## src/rtl/mem_arbiter_pkg.sv

```systemverilog
// Shared types for mem_arbiter: FSM states, requester IDs, IO decode default
// and the little-endian byte merge helper.
package mem_arbiter_pkg;

   localparam int IO_SEL_HI_DEF = 17;

   typedef enum logic [1:0] {
      MEM_IDLE,
      MEM_READ,
      MEM_WRITE
   } state_t;

   typedef enum logic [1:0] {
      REQ_NONE,
      REQ_ROB,
      REQ_LSB,
      REQ_IF
   } req_id_t;

   function automatic logic [31:0] merge_byte(input logic [31:0] word,
                                              input logic [1:0]  idx,
                                              input logic [7:0]  b);
      logic [31:0] r;
      r = word;
      r[{idx, 3'b000} +: 8] = b;
      return r;
   endfunction

endpackage

```

## src/rtl/mem_arb_pick.sv

```systemverilog
// Grant selection for mem_arbiter: rob always first, then lsb/if.
// With MEM_ARB_RR_EN defined an lsb/if tie goes to whichever was not granted last.
module mem_arb_pick
   import mem_arbiter_pkg::*;
(
   input  logic    rob_req_i,
   input  logic    lsb_req_i,
   input  logic    if_req_i,
   input  logic    last_lsb_i,
   output req_id_t gnt_o
);

   logic lsb_wins;

`ifdef MEM_ARB_RR_EN
   assign lsb_wins = !last_lsb_i;
`else
   logic unused_last_lsb;
   assign lsb_wins        = 1'b1;
   assign unused_last_lsb = last_lsb_i;
`endif

   always_comb begin
      gnt_o = REQ_NONE;
      if (rob_req_i) begin
         gnt_o = REQ_ROB;
      end else if (lsb_req_i && (!if_req_i || lsb_wins)) begin
         gnt_o = REQ_LSB;
      end else if (if_req_i) begin
         gnt_o = REQ_IF;
      end
   end

endmodule

```

## src/rtl/mem_arbiter.sv

```systemverilog
// Byte-wide RAM/IO bus arbiter for rob commit, lsb loads and instruction fetch.
// Optional MEM_ARB_RR_EN enables round-robin between lsb and if (see mem_arb_pick).
module mem_arbiter
   import mem_arbiter_pkg::*;
#(
   parameter int IO_SEL_HI = IO_SEL_HI_DEF
) (
   input  logic        clk,
   input  logic        rst_n,
   input  logic        rdy,
   input  logic        flush,
   input  logic        if_req,
   input  logic [31:0] if_addr,
   output logic        if_done,
   output logic [31:0] if_data,
   input  logic        lsb_req,
   input  logic [31:0] lsb_addr,
   input  logic [2:0]  lsb_size,
   output logic        lsb_done,
   output logic [31:0] lsb_data,
   input  logic        rob_req,
   input  logic        rob_wr,
   input  logic [31:0] rob_addr,
   input  logic [2:0]  rob_size,
   input  logic [31:0] rob_wdata,
   output logic        rob_done,
   output logic [31:0] rob_rdata,
   input  logic [7:0]  mem_din,
   output logic [7:0]  mem_dout,
   output logic [31:0] mem_a,
   output logic        mem_wr,
   input  logic        io_buffer_full
);

   state_t      state_q, state_d;
   req_id_t     gnt_q, gnt_d, pick_gnt;
   logic [31:0] addr_q, addr_d, wdata_q, wdata_d, buf_q, buf_d;
   logic [2:0]  size_q, size_d, cnt_q, cnt_d;
   logic [31:0] mem_a_q, mem_a_d;
   logic [7:0]  mem_dout_q, mem_dout_d;
   logic        if_done_q, if_done_d, lsb_done_q, lsb_done_d, rob_done_q, rob_done_d;
   logic [31:0] if_data_q, if_data_d, lsb_data_q, lsb_data_d, rob_rdata_q, rob_rdata_d;
   logic        rr_last_lsb_q, rr_last_lsb_d;
   logic        io_stall;
   logic [31:0] merged;
   logic [1:0]  nidx;

   mem_arb_pick u_pick (
      .rob_req_i  (rob_req),
      .lsb_req_i  (lsb_req && !flush),
      .if_req_i   (if_req && !flush),
      .last_lsb_i (rr_last_lsb_q),
      .gnt_o      (pick_gnt)
   );

   assign io_stall = (mem_a_q[IO_SEL_HI -: 2] == 2'b11) && io_buffer_full;
   // Byte cnt-1 arrives on mem_din now; the last byte is merged without a buffer stage.
   assign merged   = merge_byte(buf_q, 2'(cnt_q - 3'd1), mem_din);
   assign nidx     = cnt_q[1:0] + 2'd1;

   always_comb begin
      state_d       = state_q;
      gnt_d         = gnt_q;
      addr_d        = addr_q;
      size_d        = size_q;
      wdata_d       = wdata_q;
      cnt_d         = cnt_q;
      buf_d         = buf_q;
      mem_a_d       = mem_a_q;
      mem_dout_d    = mem_dout_q;
      if_done_d     = 1'b0;
      lsb_done_d    = 1'b0;
      rob_done_d    = 1'b0;
      if_data_d     = if_data_q;
      lsb_data_d    = lsb_data_q;
      rob_rdata_d   = rob_rdata_q;
      rr_last_lsb_d = rr_last_lsb_q;
      case (state_q)
         MEM_IDLE: begin
            if (pick_gnt != REQ_NONE) begin
               gnt_d   = pick_gnt;
               cnt_d   = 3'd0;
               buf_d   = 32'd0;
               state_d = MEM_READ;
               case (pick_gnt)
                  REQ_ROB: begin
                     addr_d  = rob_addr;
                     size_d  = rob_size;
                     wdata_d = rob_wdata;
                     if (rob_wr) state_d = MEM_WRITE;
                  end
                  REQ_LSB: begin
                     addr_d        = lsb_addr;
                     size_d        = lsb_size;
                     rr_last_lsb_d = 1'b1;
                  end
                  default: begin
                     addr_d        = if_addr;
                     size_d        = 3'd4;
                     rr_last_lsb_d = 1'b0;
                  end
               endcase
               mem_a_d    = addr_d;
               mem_dout_d = wdata_d[7:0];
            end
         end
         MEM_READ: begin
            if (flush && gnt_q != REQ_ROB) begin
               state_d = MEM_IDLE;
            end else if (cnt_q == size_q) begin
               state_d = MEM_IDLE;
               case (gnt_q)
                  REQ_ROB: begin rob_done_d = 1'b1; rob_rdata_d = merged; end
                  REQ_LSB: begin lsb_done_d = 1'b1; lsb_data_d  = merged; end
                  REQ_IF:  begin if_done_d  = 1'b1; if_data_d   = merged; end
                  default: ;
               endcase
            end else begin
               cnt_d = cnt_q + 3'd1;
               if (cnt_q != 3'd0) buf_d = merged;
               if ((cnt_q + 3'd1) < size_q) mem_a_d = addr_q + 32'(cnt_q) + 32'd1;
            end
         end
         MEM_WRITE: begin
            if (!io_stall) begin
               if ((cnt_q + 3'd1) == size_q) begin
                  state_d    = MEM_IDLE;
                  cnt_d      = size_q;
                  rob_done_d = 1'b1;
               end else begin
                  cnt_d      = cnt_q + 3'd1;
                  mem_a_d    = addr_q + 32'(cnt_q) + 32'd1;
                  mem_dout_d = wdata_q[{nidx, 3'b000} +: 8];
               end
            end
         end
         default: state_d = MEM_IDLE;
      endcase
   end

   always_ff @(posedge clk or negedge rst_n) begin
      if (!rst_n) begin
         state_q       <= MEM_IDLE;
         gnt_q         <= REQ_NONE;
         addr_q        <= 32'd0;
         size_q        <= 3'd0;
         wdata_q       <= 32'd0;
         cnt_q         <= 3'd0;
         buf_q         <= 32'd0;
         mem_a_q       <= 32'd0;
         mem_dout_q    <= 8'd0;
         if_done_q     <= 1'b0;
         lsb_done_q    <= 1'b0;
         rob_done_q    <= 1'b0;
         if_data_q     <= 32'd0;
         lsb_data_q    <= 32'd0;
         rob_rdata_q   <= 32'd0;
         rr_last_lsb_q <= 1'b0;
      end else if (rdy) begin
         state_q       <= state_d;
         gnt_q         <= gnt_d;
         addr_q        <= addr_d;
         size_q        <= size_d;
         wdata_q       <= wdata_d;
         cnt_q         <= cnt_d;
         buf_q         <= buf_d;
         mem_a_q       <= mem_a_d;
         mem_dout_q    <= mem_dout_d;
         if_done_q     <= if_done_d;
         lsb_done_q    <= lsb_done_d;
         rob_done_q    <= rob_done_d;
         if_data_q     <= if_data_d;
         lsb_data_q    <= lsb_data_d;
         rob_rdata_q   <= rob_rdata_d;
         rr_last_lsb_q <= rr_last_lsb_d;
      end
   end

   assign mem_wr    = rdy && (state_q == MEM_WRITE) && !io_stall;
   assign mem_a     = mem_a_q;
   assign mem_dout  = mem_dout_q;
   assign if_done   = if_done_q;
   assign if_data   = if_data_q;
   assign lsb_done  = lsb_done_q;
   assign lsb_data  = lsb_data_q;
   assign rob_done  = rob_done_q;
   assign rob_rdata = rob_rdata_q;

endmodule

```

## config.mk

```make
export PLATFORM = ihp-sg13g2
export DESIGN_NAME = mem_arbiter
export DESIGN_NICKNAME = d
export VERILOG_FILES = /design/src/rtl/mem_arbiter_pkg.sv /design/src/rtl/mem_arb_pick.sv /design/src/rtl/mem_arbiter.sv
export SDC_FILE = /design/constraint.sdc
export NUM_CORES = 1
export LEC_CHECK = 0
export ABC_AREA = 0
export BUFFER_PORTS_ARGS = -buffer_cell sg13g2_buf_4
export CAP_MARGIN = 40
export CELL_PAD_IN_SITES_DETAIL_PLACEMENT = 0
export CELL_PAD_IN_SITES_GLOBAL_PLACEMENT = 1
export CORE_MARGIN = 25
export CORE_UTILIZATION = 41
export CTS_CLUSTER_SIZE = 6
export DETAILED_ROUTE_END_ITERATION = 8
export PLACE_DENSITY_LB_ADDON = 0.15
export SYNTH_ARGS = -nofsm -noshare
export SYNTH_HDL_FRONTEND = slang
export SYNTH_SLANG_ARGS = --single-unit
```

## constraint.sdc

```tcl
create_clock -name clk -period 1.6 [get_ports clk]
set_clock_uncertainty 0.05 [all_clocks]
set_input_delay 0.08 -clock clk [delete_from_list [all_inputs] [get_ports clk]]
set_output_delay 0.08 -clock clk [all_outputs]
set_load 0.02 [all_outputs]
```

# After elaboration in Yosys (flattened, before gate mapping)
# Index checks and enable logic that the tools add are counted.
# totals
mem_count,0
mem_bits_rw,0
romBits,0
reg_bits,245
latchBits,0
# classes
order_cmp,1
addsub,6
bitwise_logic,1
n_reduce_logical,24
n_eq_ne,20
div,0
multipliers,0
n_mux,51
n_shift,3
# op_table
cell,count
two-way mux 32 bit,10
one-hot mux 32 bit (2 select lines),2
one-hot mux 32 bit (3 select lines),1
adder 32 x 1 -> 32 bit (second input constant),1
adder 32 x 3 -> 32 bit,1
bitwise mux 32 bit,1
two-way mux 8 bit,4
variable shift 8 x 7 -> 32 bit (first input constant),1
variable part select 32 x 6 -> 8 bit,1
variable part select 8 x 7 -> 32 bit,1
AND reduction 5 bit,5
two-way mux 2 bit,10
inequality test 2 bit (second input constant),8
one-hot mux 8 bit (2 select lines),1
two-way mux 3 bit,5
two-way mux 1 bit,13
AND reduction 6 bit,2
equality test 2 bit (second input constant),5
one-hot mux 3 bit (3 select lines),1
AND reduction 8 bit,1
negator 5 -> 7 bit,1
equality test 2 x 1 -> 1 bit (second input constant),3
equality test 3 bit,2
logical AND 1 bit,6
16 further kinds,20

# Depth between registers and ports, before layout
# Gate-level depths: netlist (run 1).
# depth
word_depth,9
ltp_mapped,12
mapped_depth_nobuf,7

# By module
# Synthesis (run 1) repeated with hierarchy kept, for this count alone.
# unflattened
hier_cells,1360
area_unflattened_um2,23429.0
# modules_own_cells
mod,area_each_um2,cells_per_inst,instances
mem_arbiter,23390.9,1356,1
mem_arb_pick,38.1,4,1

# Worst setup path after synthesis (run 1)
# OpenSTA, ideal clock, no wires.
# synth_timing
path_type,register to register
from,reg cnt_q[1]
to,reg mem_a_q[31] (netlist: mem_a[31])
setup_slack_ns,0.158
required_ns,1.422
stages_incl_launch_ff,10
synth_period_minus_slack_ns,1.442
arrival_ns,1.264
setup_ns,0.128
path_cell_list,dfrbpq_1 -> buf_8 -> nor2_1 -> a21o_1 -> buf_4 -> nor4_2 -> and4_1 -> nand4_1 -> xor2_1 -> o21ai_1
# synth_between
elab_chain_len,6
word_cells_on_any_way,16
# synth_lines
element,line,rtl
from (decl),mem_arbiter.sv:38,"logic [2:0] size_q, size_d, cnt_q, cnt_d;"
from (signal assigned),mem_arbiter.sv:165,cnt_q <= cnt_d;
adder 32 x 3 -> 32 bit,"mem_arbiter.sv:121, mem_arbiter.sv:132",
adder 32 x 1 -> 32 bit,"mem_arbiter.sv:121, mem_arbiter.sv:132",
two-way mux 32 bit,mem_arbiter.sv:121,if ((cnt_q + 3'd1) < size_q) mem_a_d = addr_q + 32'(cnt_q) + 32'd1;
two-way mux 32 bit,mem_arbiter.sv:110,end else if (cnt_q == size_q) begin
two-way mux 32 bit,mem_arbiter.sv:108,if (flush && gnt_q != REQ_ROB) begin
one-hot mux 32 bit (3 select lines),mem_arbiter.sv:78,case (state_q)
to (signal assigned),mem_arbiter.sv:167,mem_a_q <= mem_a_d;
to (decl),mem_arbiter.sv:39,"logic [31:0] mem_a_q, mem_a_d;"
# Several ways; a longest one is shown, not always the timed one. The select of a mux whose other input is x is not followed.
# A chain may end at the register's enable or synchronous reset.

# Worst setup path after layout (run 1)
# layout_timing
from,reg cnt_q[2]
to,reg mem_a_q[23] (netlist: mem_a[23])
# The elaborated chain is that of the path after synthesis.

==> results of run 1 <==
-- stage by stage --
| stage | area, um^2 | std cells | hold slack [ns] | worst slack (ns) |
|---|---|---|---|---|
| after global routing | 30360 | 1608 | 0.002603 | -0.04247 |
| final | 30360 | 1608 | 0.02188 | 0.04177 |
| after CTS | 30180 | 1595 | 0.0006204 | 0.00006495 |
| after detailed placement | 26820 | 1472 | 0.2254 | -0.02842 |
| after global placement | 26820 | 1472 | 0.2204 | -0.02348 |
| after floorplan | 21990 | 1088 | 0.1270 | 0.1583 |
-- synth_stat cells (2+ instances only) --
master / n / area (um^2)
a221oi_1: 8 / 116.1
nand3_1: 21 / 190.5
and3_1: 7 / 88.91
or2_1: 2 / 18.14
xnor2_1: 14 / 203.2
nor4_2: 2 / 43.55
nand2b_1: 4 / 36.29
buf_2: 30 / 272.2
buf_1: 38 / 275.8
xor2_1: 21 / 304.8
nor2_1: 37 / 268.5
a21o_1: 11 / 139.7
mux4_1: 6 / 228.6
nor3_1: 8 / 72.58
nand2_1: 110 / 798.3
nor4_1: 3 / 32.66
nand4_1: 13 / 141.5
inv_1: 47 / 255.8
buf_16: 2 / 90.72
buf_8: 13 / 306.6
mux2_1: 208 / 3774
and4_1: 2 / 29.03
nor2b_1: 7 / 63.50
a21oi_1: 42 / 381.0
a22oi_1: 41 / 444.8
nor3_2: 2 / 32.66
buf_4: 8 / 116.1
o21ai_1: 113 / 1025
dfrbpq_1: 245 / 12000
and2_1: 16 / 145.2
-- registers in the layout, summed over array words and instances (netlist names), 2 cells and up --
signal / count
addr_q: 32
buf_q: 32
cnt_q: 3
gnt_q: 2
if_data: 32
lsb_data: 32
mem_a: 32
mem_dout: 8
rob_rdata: 32
size_q: 3
state_q: 2
wdata_q: 32
-- critical path, stage by stage (launching register included) --
cell and delay (ns):
dfrbpq_2 0.22, xnor2_1 0.17, nand3_1 0.10, buf_4 0.12
nand4_1 0.11, a21o_1 0.14, nand2b_2 0.17, buf_8 0.13
buf_4 0.10, mux2_1 0.14
-- per-layer routing --
metal,vias to the layer above,share of wire [%],GRT usage [%]
Metal2,4455,53,21.06
Metal4,0,1.3,0
Metal1,5059,-,-
Metal5,-,0,0
Metal3,109,46,14.90
-- final timing paths --
path / cells after the start / slack, ns / from / to
setup / recovery: 9 / 0.04 / cnt_q[2]$_DFFE_PN0P_ / mem_a[23]$_DFFE_PN0P_
hold / removal: 3 / 0.02 / if_addr[14] / addr_q[14]$_DFFE_PN0P_
setup reg to reg: 9 / 0.04 / cnt_q[2]$_DFFE_PN0P_ / mem_a[23]$_DFFE_PN0P_
hold reg to reg: 2 / 0.23 / buf_q[25]$_DFFE_PN0P_ / buf_q[25]$_DFFE_PN0P_
max in group asynchronous: 4 / 0.91 / rst_n / if_data[18]$_DFFE_PN0P_
min in group asynchronous: 2 / 0.05 / rst_n / wdata_q[4]$_DFFE_PN0P_
-- layout make-up --
type | count | area share (%)
Clock buffer | 57 | 7.870
Sequential cell | 245 | 39.56
Multi-Input combinational cell | 704 | 28.67
Clock inverter | 1 | 0.01793
Timing Repair Buffer | 553 | 23.01
Inverter | 48 | 0.8664
-- repair_timing --
action	in CTS	in global routing
hold endpoints to repair	74	0
pin swaps	6	14
gates resized for setup	2	21
hold buffers	54	0
setup buffers	11	13
setup endpoints to repair	12	128
-- logic make-up (layout without fill, tap and decap cells) --
| kind of cell | Yosys count | in the layout |
|---|---|---|
| multiplexers | 214 | 214 |
| XOR/XNOR | 35 | 35 |
| AO/OA/AOI/OAI | 216 | 216 |
| flip-flops | 245 | 245 |
| buffers and inverters | 139 | 659 |
| AND/OR/NAND/NOR | 239 | 239 |
-- placed cells by master (no fill, tap or decap), types with 8 or more instances in the layout --
master and n:
inv_1 48, buf_1 146, dfrbpq_1 239, mux2_1 208
a221oi_1 8, nand2_1 110, xor2_1 21, and2_1 16
buf_4 304, buf_16 48, dlygate4sd3_1 54, a21oi_1 40
buf_2 36, a21o_1 11, nor2_1 34, buf_8 22
o21ai_1 113, nand3_1 21, nand4_1 13, a22oi_1 41
xnor2_1 14
-- where the power goes --
part           internal [mW]  switching (mW)  total (mW)
clock network           4.74            2.07        6.81
registers               10.6           0.746        11.3
logic                   3.19            3.08        6.26
==> results.tsv, run 1 <==
metric	value	unit
status	completed	
fp.dieH	281.6	um
dr.pass1.iters	4	
cts_buffers	50	
setup_viol	0	
ys.flop_type	dfrbpq_1	
io-pin-count	291	
rsz0062_at_grt	yes	
cp.arrival	1.71	ns
grt_pass1_wl	81.34	mm
place_congestion	0.5591	
fin_util	57.99	%
cp.required	1.75	ns
syn_avg_cell_area	20.21	um^2
syn_area	21990	um^2
portBuffers	290	
fin_setup_tns	0	ns
synthMuxAreaShare	18.21	%
fmax	0.6418	GHz
cts_max_level	3	
final_antenna_net_count	0	
synth_comb_area_leader	multiplexers	
nFillCells	2634	
post-route-min-period	1.558	ns
hold_path.class	input pin to flip-flop	
drc	0	
area_growth	38.10	%
slew_headroom	85.29	%
p_per_area	802.8	nW/um^2
end_kind	flip-flop	
grtUsageTotal	8.845	%
rows	60	
drive_gt1_share	26.93	%
wl_per_cell	33.89	um
fin_nets	1753	
min_period_over_period	97.39	%
yosys_register_bits	245	
cts.sinks	245	
yosysWarnings	1	
critPathMaxFanout	8	
multi_input_area	8705	um^2
ir_drop	60.68	mV
viasPerCell	5.984	
overflow	0	
cts_tree	done	
antenna_found_initial	0	
grt_start_max_net_pins	9	
worstMarginPinSlew	0.3688	ns
finalMaxSlewViolations	0	
tap_cells	0	
cts.clk_slew.worst_paths	0.02	ns
p_total	24.38	mW
synth_cell_type_count	37	
p_leak	1659	nW
metal3_length	25.05	mm
synth.yosys.seq_area_share	54.59	%
start_util	41.99	%
die_area	79280	um^2
dp_hpwl	43.62	mm
syn_nets	1239	
coreArea	52360	um^2
antenna_cells	0	
regArea	12010	um^2
worstSetupPathType	flip-flop to flip-flop	
synthXorXnorAreaFrac	2.311	%
synth-compound-area-share	9.649	%
clock_latency	0.32	ns
cap_viol_max_count	0	
drt-initial-drc-count	325	
postSynthCellCount	1088	
grt_pass1_vias	10610	
drv_fanout	0	
route.metal4.wl	706	um
hold_viol_final	0	
clock-root-buffer	buf_8	
vias	9623	
cts_buffer_depth	3	
synthSimpleGateAreaFrac	9.218	%
drt-total-wl	54.50	mm
worst_setup_path_start_kind	flip-flop	
routedLengthmetal2	28.75	mm
die_w	281.6	um
No activity file was read; power rests on OpenSTA's default activity.
==> run 2, diff against run 1 <==
CORE_MARGIN = not set   (was 25)
PLACE_DENSITY = 0.73   (was not set)
PLACE_DENSITY_LB_ADDON = not set   (was 0.15)
==> results.tsv, run 2 (synthesized netlist as in run 1, its figures left out) <==
metric	value	unit
status	completed	
critPathMaxFanout	8	
p_leak	1673	nW
layout_common_cells	300 x buf_4, 239 x dfrbpq_1, 208 x mux2_1	
ir_drop	10.87	mV
top_usage_layer	Metal2	
area_growth	37.63	%
cts_tree	done	
cts_buffer_depth	3	
use_metal3	15.88	%
tap_cells	0	
cts.sinks	245	
fin_setup_tns	0	ns
worstSetupPathType	flip-flop to flip-flop	
viasPerCell	5.986	
place_congestion	0.5734	
grt_pass1_vias	10340	
drive_gt1_share	26.46	%
portBuffers	290	
combPwrFrac	25.7	%
dp_hpwl	40.65	mm
hold_path.class	input pin to flip-flop	
grtUsageTotal	9.307	%
swShare	24.09	%
grt_start_max_net_pins	9	
antenna_found_initial	0	
worstHoldStart	if_addr[26]	
cts_buffers	50	
clock_latency	0.32	ns
antenna_cells	0	
io-pin-count	291	
die_w	266.6	um
end_kind	flip-flop	
cts_max_level	3	
intPower	18.49	mW
timing.rr.start	cnt_q[1]$_DFFE_PN0P_	
cts.clk_slew.worst_paths	0.02	ns
post-route-min-period	1.524	ns
fin_nets	1740	
nFillCells	2591	
critical-path-top-delay-family	buffers and inverters	
rows	60	
metal4_usage	0.08400	%
vias	9548	
seq_power_share	46.4	%
clkPwrFrac	27.9	%
slew_headroom	86.12	%
fp.dieH	266.6	um
dpl_worst_slack	-0.02939	ns
worst_setup_path_start_kind	flip-flop	
dr.pass1.iters	4	
final_common_cell	buf_4	
wl_per_cell	32.38	um
min_to	addr_q[26]$_DFFE_PN0P_	
cp.arrival	1.66	ns
cap_viol_max_count	0	
p_sw	5.869	mW
path_buf_inv	5	
drv_fanout	0	
overflow	0	
timing.final.ws_setup	0.07573	ns
multi_input_area	8689	um^2
fmax	0.6561	GHz
crit_slowest_cell	dfrbpq_2	
drc	0	
crit_chain	buf_8 -> xnor2_1 -> nand3_1 -> buf_1 -> buf_1 -> or3_1 -> buf_4 -> buf_4 -> mux2_1	
finalMaxSlewViolations	0	
whs_path_depth	3	
regArea	12010	um^2
hold_viol_final	0	
timing.rr.end	rob_rdata[27]$_DFFE_PN0P_	
start_util	41.99	%
r2r_cells	9	
cp.required	1.74	ns
p_per_area	805.0	nW/um^2
drt-total-wl	51.65	mm
critPathMaxStageDelay	0.21	ns
drt-initial-drc-count	405	
setup_viol	0	
min_period_over_period	95.27	%
clock-root-buffer	buf_8	
rsz0062_at_grt	yes	
worstMarginPinSlew	0.3481	ns
grt_pass1_wl	77.16	mm
r2r_slack	0.08	ns
gr-usage-metal2	21.82	%
die_area	71060	um^2
coreArea	52360	um^2
final_antenna_net_count	0	
[run 2: cell count changes in the layout (fill, tap and decap cells not counted), moves of 2 or more]
cell | before | now
a21oi_2 | 3 | 1
a21oi_1 | 40 | 42
nand2_1 | 110 | 108
buf_1 | 146 | 141
nand2_2 | 1 | 3
buf_2 | 36 | 29
buf_4 | 304 | 300
buf_8 | 22 | 25
[run 2: tightest hold or removal path, cell delays in order]
cell,delay [ns]
buf_4,0.06
a221oi_1,0.10
o21ai_1,0.08
[run 2: power groups by stage]
stage	Combinational [mW]	Sequential (mW)	Clock [mW]
after floorplan	3.71	11.4	0
after global routing	6.81	11.5	7.07
after detailed placement	6.08	11.4	0
after CTS	6.19	11.3	6.84
after global placement	5.99	11.4	0
final	6.25	11.3	6.80
[run 2: what timing repair did]
| item | CTS | global route |
|---|---|---|
| resized for setup | 2 | 16 |
| hold endpoints to repair | 74 | 0 |
| hold buffers | 54 | 0 |
| setup buffers | 0 | 10 |
| pin swaps | 0 | 15 |
| endpoints found under the setup margin | 17 | 146 |
[run 2: routing by layer]
layer	part of all wire [%]	wire length [um]
Metal2	51	26350
Metal4	1.7	871
Metal5	0.0039	2
Metal3	47	24420
[run 2: cell type report]
class                      instances  share of cell area (%)
clock buffer                      57                   7.897
timing repair buffer             540                   22.80
multi-input combinational        704                   28.71
clock inverter                     1                 0.01799
inverter                          48                  0.8694
sequential                       245                   39.70
[run 2: worst max-delay path by stage]
stage,start,end,cells after the start
global route,addr_q[6]$_DFFE_PN0P_,mem_a[31]$_DFFE_PN0P_,8
finish,cnt_q[1]$_DFFE_PN0P_,rob_rdata[27]$_DFFE_PN0P_,9
floorplan,cnt_q[1]$_DFFE_PN0P_,mem_a[31]$_DFFE_PN0P_,9
detailed placement,cnt_q[2]$_DFFE_PN0P_,mem_a[30]$_DFFE_PN0P_,8
global placement,addr_q[9]$_DFFE_PN0P_,mem_a[30]$_DFFE_PN0P_,8
CTS,cnt_q[0]$_DFFE_PN0P_,mem_dout[5]$_DFFE_PN0P_,9
[run 2: per-stage QoR]
stage	total power [mW]	std cells	instance area [um^2]	hold WS, ns	util [%]
after floorplan	15.15	1088	21990	0.1270	-
after CTS	24.35	1585	30130	0.0003100	57.55
after detailed placement	17.44	1473	26840	0.2252	51.26
after global placement	17.34	1473	26840	0.2223	51.26
after global routing	25.33	1595	30260	0.005665	57.79
final	24.36	1595	30260	0.01882	57.79
==> run 3, diff against run 2 <==
clock period = 1.8 ns   (was 1.6 ns; I/O delays follow)
==> results.tsv, run 3 (synthesized netlist as in run 1, its figures left out) <==
metric	value	unit
rsz0062_at_grt	no	
clkPwrFrac	28.3	%
min_period_over_period	96.86	%
post-route-min-period	1.744	ns
drv_fanout	0	
timing.rr.end	mem_a[8]$_DFFE_PN0P_	
fin_setup_tns	0	ns
cp_common_cell	dlygate4sd3_1	
drt-total-wl	51.06	mm
cap_viol_max_count	0	
worstMarginPinSlew	0.3686	ns
crit_chain	dlygate4sd3_1 -> buf_4 -> nor2_1 -> o21ai_1 -> buf_2 -> nand2_1 -> buf_1 -> a221oi_1 -> dlygate4sd3_1 -> a21oi_1	
cts_max_level	3	
drt-initial-drc-count	351	
cp.required	1.94	ns
p_sw	5.152	mW
viasPerCell	6.086	
finalMaxSlewViolations	0	
cts_buffers	50	
route.metal4.wl	830	um
rows	60	
grtUsageTotal	9.276	%
drive_gt1_share	25.60	%
overflow	0	
min_to	size_q[2]$_DFFE_PN0P_	
cts.sinks	245	
place_congestion	0.5719	
r2r_slack	0.14	ns
setup_viol	0	
seq_power_share	47.3	%
nFillCells	2660	
layout_common_cells	295 x buf_4, 245 x dfrbpq_1, 208 x mux2_1	
cp.arrival	1.89	ns
fp.dieH	266.6	um
io-pin-count	291	
metal3_length	24.23	mm
start_util	41.99	%
critPathMaxFanout	8	
worst_setup_path_start_kind	input pin	
dr.pass1.iters	4	
ir_drop	7.539	mV
slew_headroom	85.30	%
final_antenna_net_count	0	
fin_util	56.50	%
portBuffers	290	
fmax	0.5735	GHz
end_kind	flip-flop	
fin_nets	1692	
wl_per_cell	33.01	um
cts_tree	done	
critPathMaxStageDelay	0.44	ns
whs_path_depth	4	
grt_pass1_wl	76.80	mm
cts_buffer_depth	3	
clock_latency	0.32	ns
die_w	266.6	um
final_common_cell	buf_4	
hold_path.class	input pin to flip-flop	
clock-root-buffer	buf_8	
path_buf_inv	5	
tap_cells	0	
p_leak	1696	nW
hold_viol_final	0	
area_growth	34.55	%
drc	0	
antenna_cells	0	
swShare	24.13	%
intPower	16.20	mW
dp_hpwl	40.63	mm
critical-path-top-delay-family	buffers and inverters	
combPwrFrac	24.4	%
routedLengthmetal2	25.99	mm
die_area	71060	um^2
timing.rr.start	cnt_q[1]$_DFFE_PN0P_	
status	completed	
grt_start_max_net_pins	9	
cts.clk_slew.worst_paths	0.02	ns
vias	9415	
p_per_area	721.9	nW/um^2
crit_slowest_cell	dlygate4sd3_1	
r2r_cells	10	
grt_pass1_vias	10140	
antenna_found_initial	0	
worstSetupPathType	input pin to flip-flop	
coreArea	52360	um^2
worstHoldStart	lsb_size[2]	
==> run 3: cell count changes in the layout (fill, tap and decap cells not counted), sizes merged <==
| cell | before | now |
|---|---|---|
| dlygate4sd3 | 54 | 46 |
| buf | 543 | 503 |
==> run 3: timing repair <==
item,in CTS,in global routing
endpoints found under the setup margin,0,54
setup buffers,0,6
gates resized for setup,0,4
hold buffers,45,1
hold endpoints to repair,69,1
==> run 3: routing by layer <==
layer	GRT usage [%]	up-vias	share of wire, %
Metal2	21.61	4375	51
Metal4	0.02400	2	1.6
Metal1	-	4915	-
Metal5	0	-	0.016
Metal3	15.98	123	47
==> run 3: worst max-delay path by stage <==
stage / cells after the start / start / end / slack [ns]
detailed placement: 9 / cnt_q[1]$_DFFE_PN0P_ / mem_dout[3]$_DFFE_PN0P_ / 0.09
global placement: 9 / cnt_q[2]$_DFFE_PN0P_ / mem_a[2]$_DFFE_PN0P_ / 0.13
floorplan: 9 / cnt_q[1]$_DFFE_PN0P_ / mem_a[31]$_DFFE_PN0P_ / 0.36
CTS: 10 / if_req / size_q[1]$_DFFE_PN0P_ / 0.09
finish: 10 / if_req / size_q[1]$_DFFE_PN0P_ / 0.06
global route: 10 / cnt_q[2]$_DFFE_PN0P_ / lsb_data[4]$_DFFE_PN0P_ / 0.004
==> run 3: power groups by stage <==
stage          logic, mW  registers (mW)  clock network (mW)
2_1_floorplan       3.30            10.2                   0
3_3_place_gp        5.05            10.2                   0
3_5_place_dp        5.11            10.2                   0
4_1_cts             5.19            10.1                6.08
5_1_grt             5.67            10.2                6.29
6_report            5.21            10.1                6.05
==> run 3: per-stage QoR <==
stage,cell area (um^2),setup WS (ns),hold WS [ns],power [mW],instances
finish,29580,0.05647,0.01949,21.36,1547
global route,29580,0.004311,0.0006853,22.20,1547
CTS,29500,0.08561,0.001055,21.38,1540
detailed placement,26370,0.09479,0.2255,15.26,1437
global placement,26370,0.1311,0.2210,15.20,1437
floorplan,21990,0.3583,0.1370,13.47,1088
==> run 3: tightest hold or removal path, cell delays in order <==
cell and delay, ns:
buf_4 0.06, inv_1 0.03, a221oi_1 0.08, a21o_1 0.09
==> run 3: cell type report <==
| type | instances | area (um^2) | share of cell area, % |
|---|---|---|---|
| multi-input combinational | 704 | 8675 | 29.32 |
| sequential | 245 | 12000 | 40.57 |
| clock buffer | 57 | 2390 | 8.077 |
| clock inverter | 1 | 5.443 | 0.01840 |
| inverter | 48 | 263.1 | 0.8893 |
| timing repair buffer | 492 | 6249 | 21.12 |
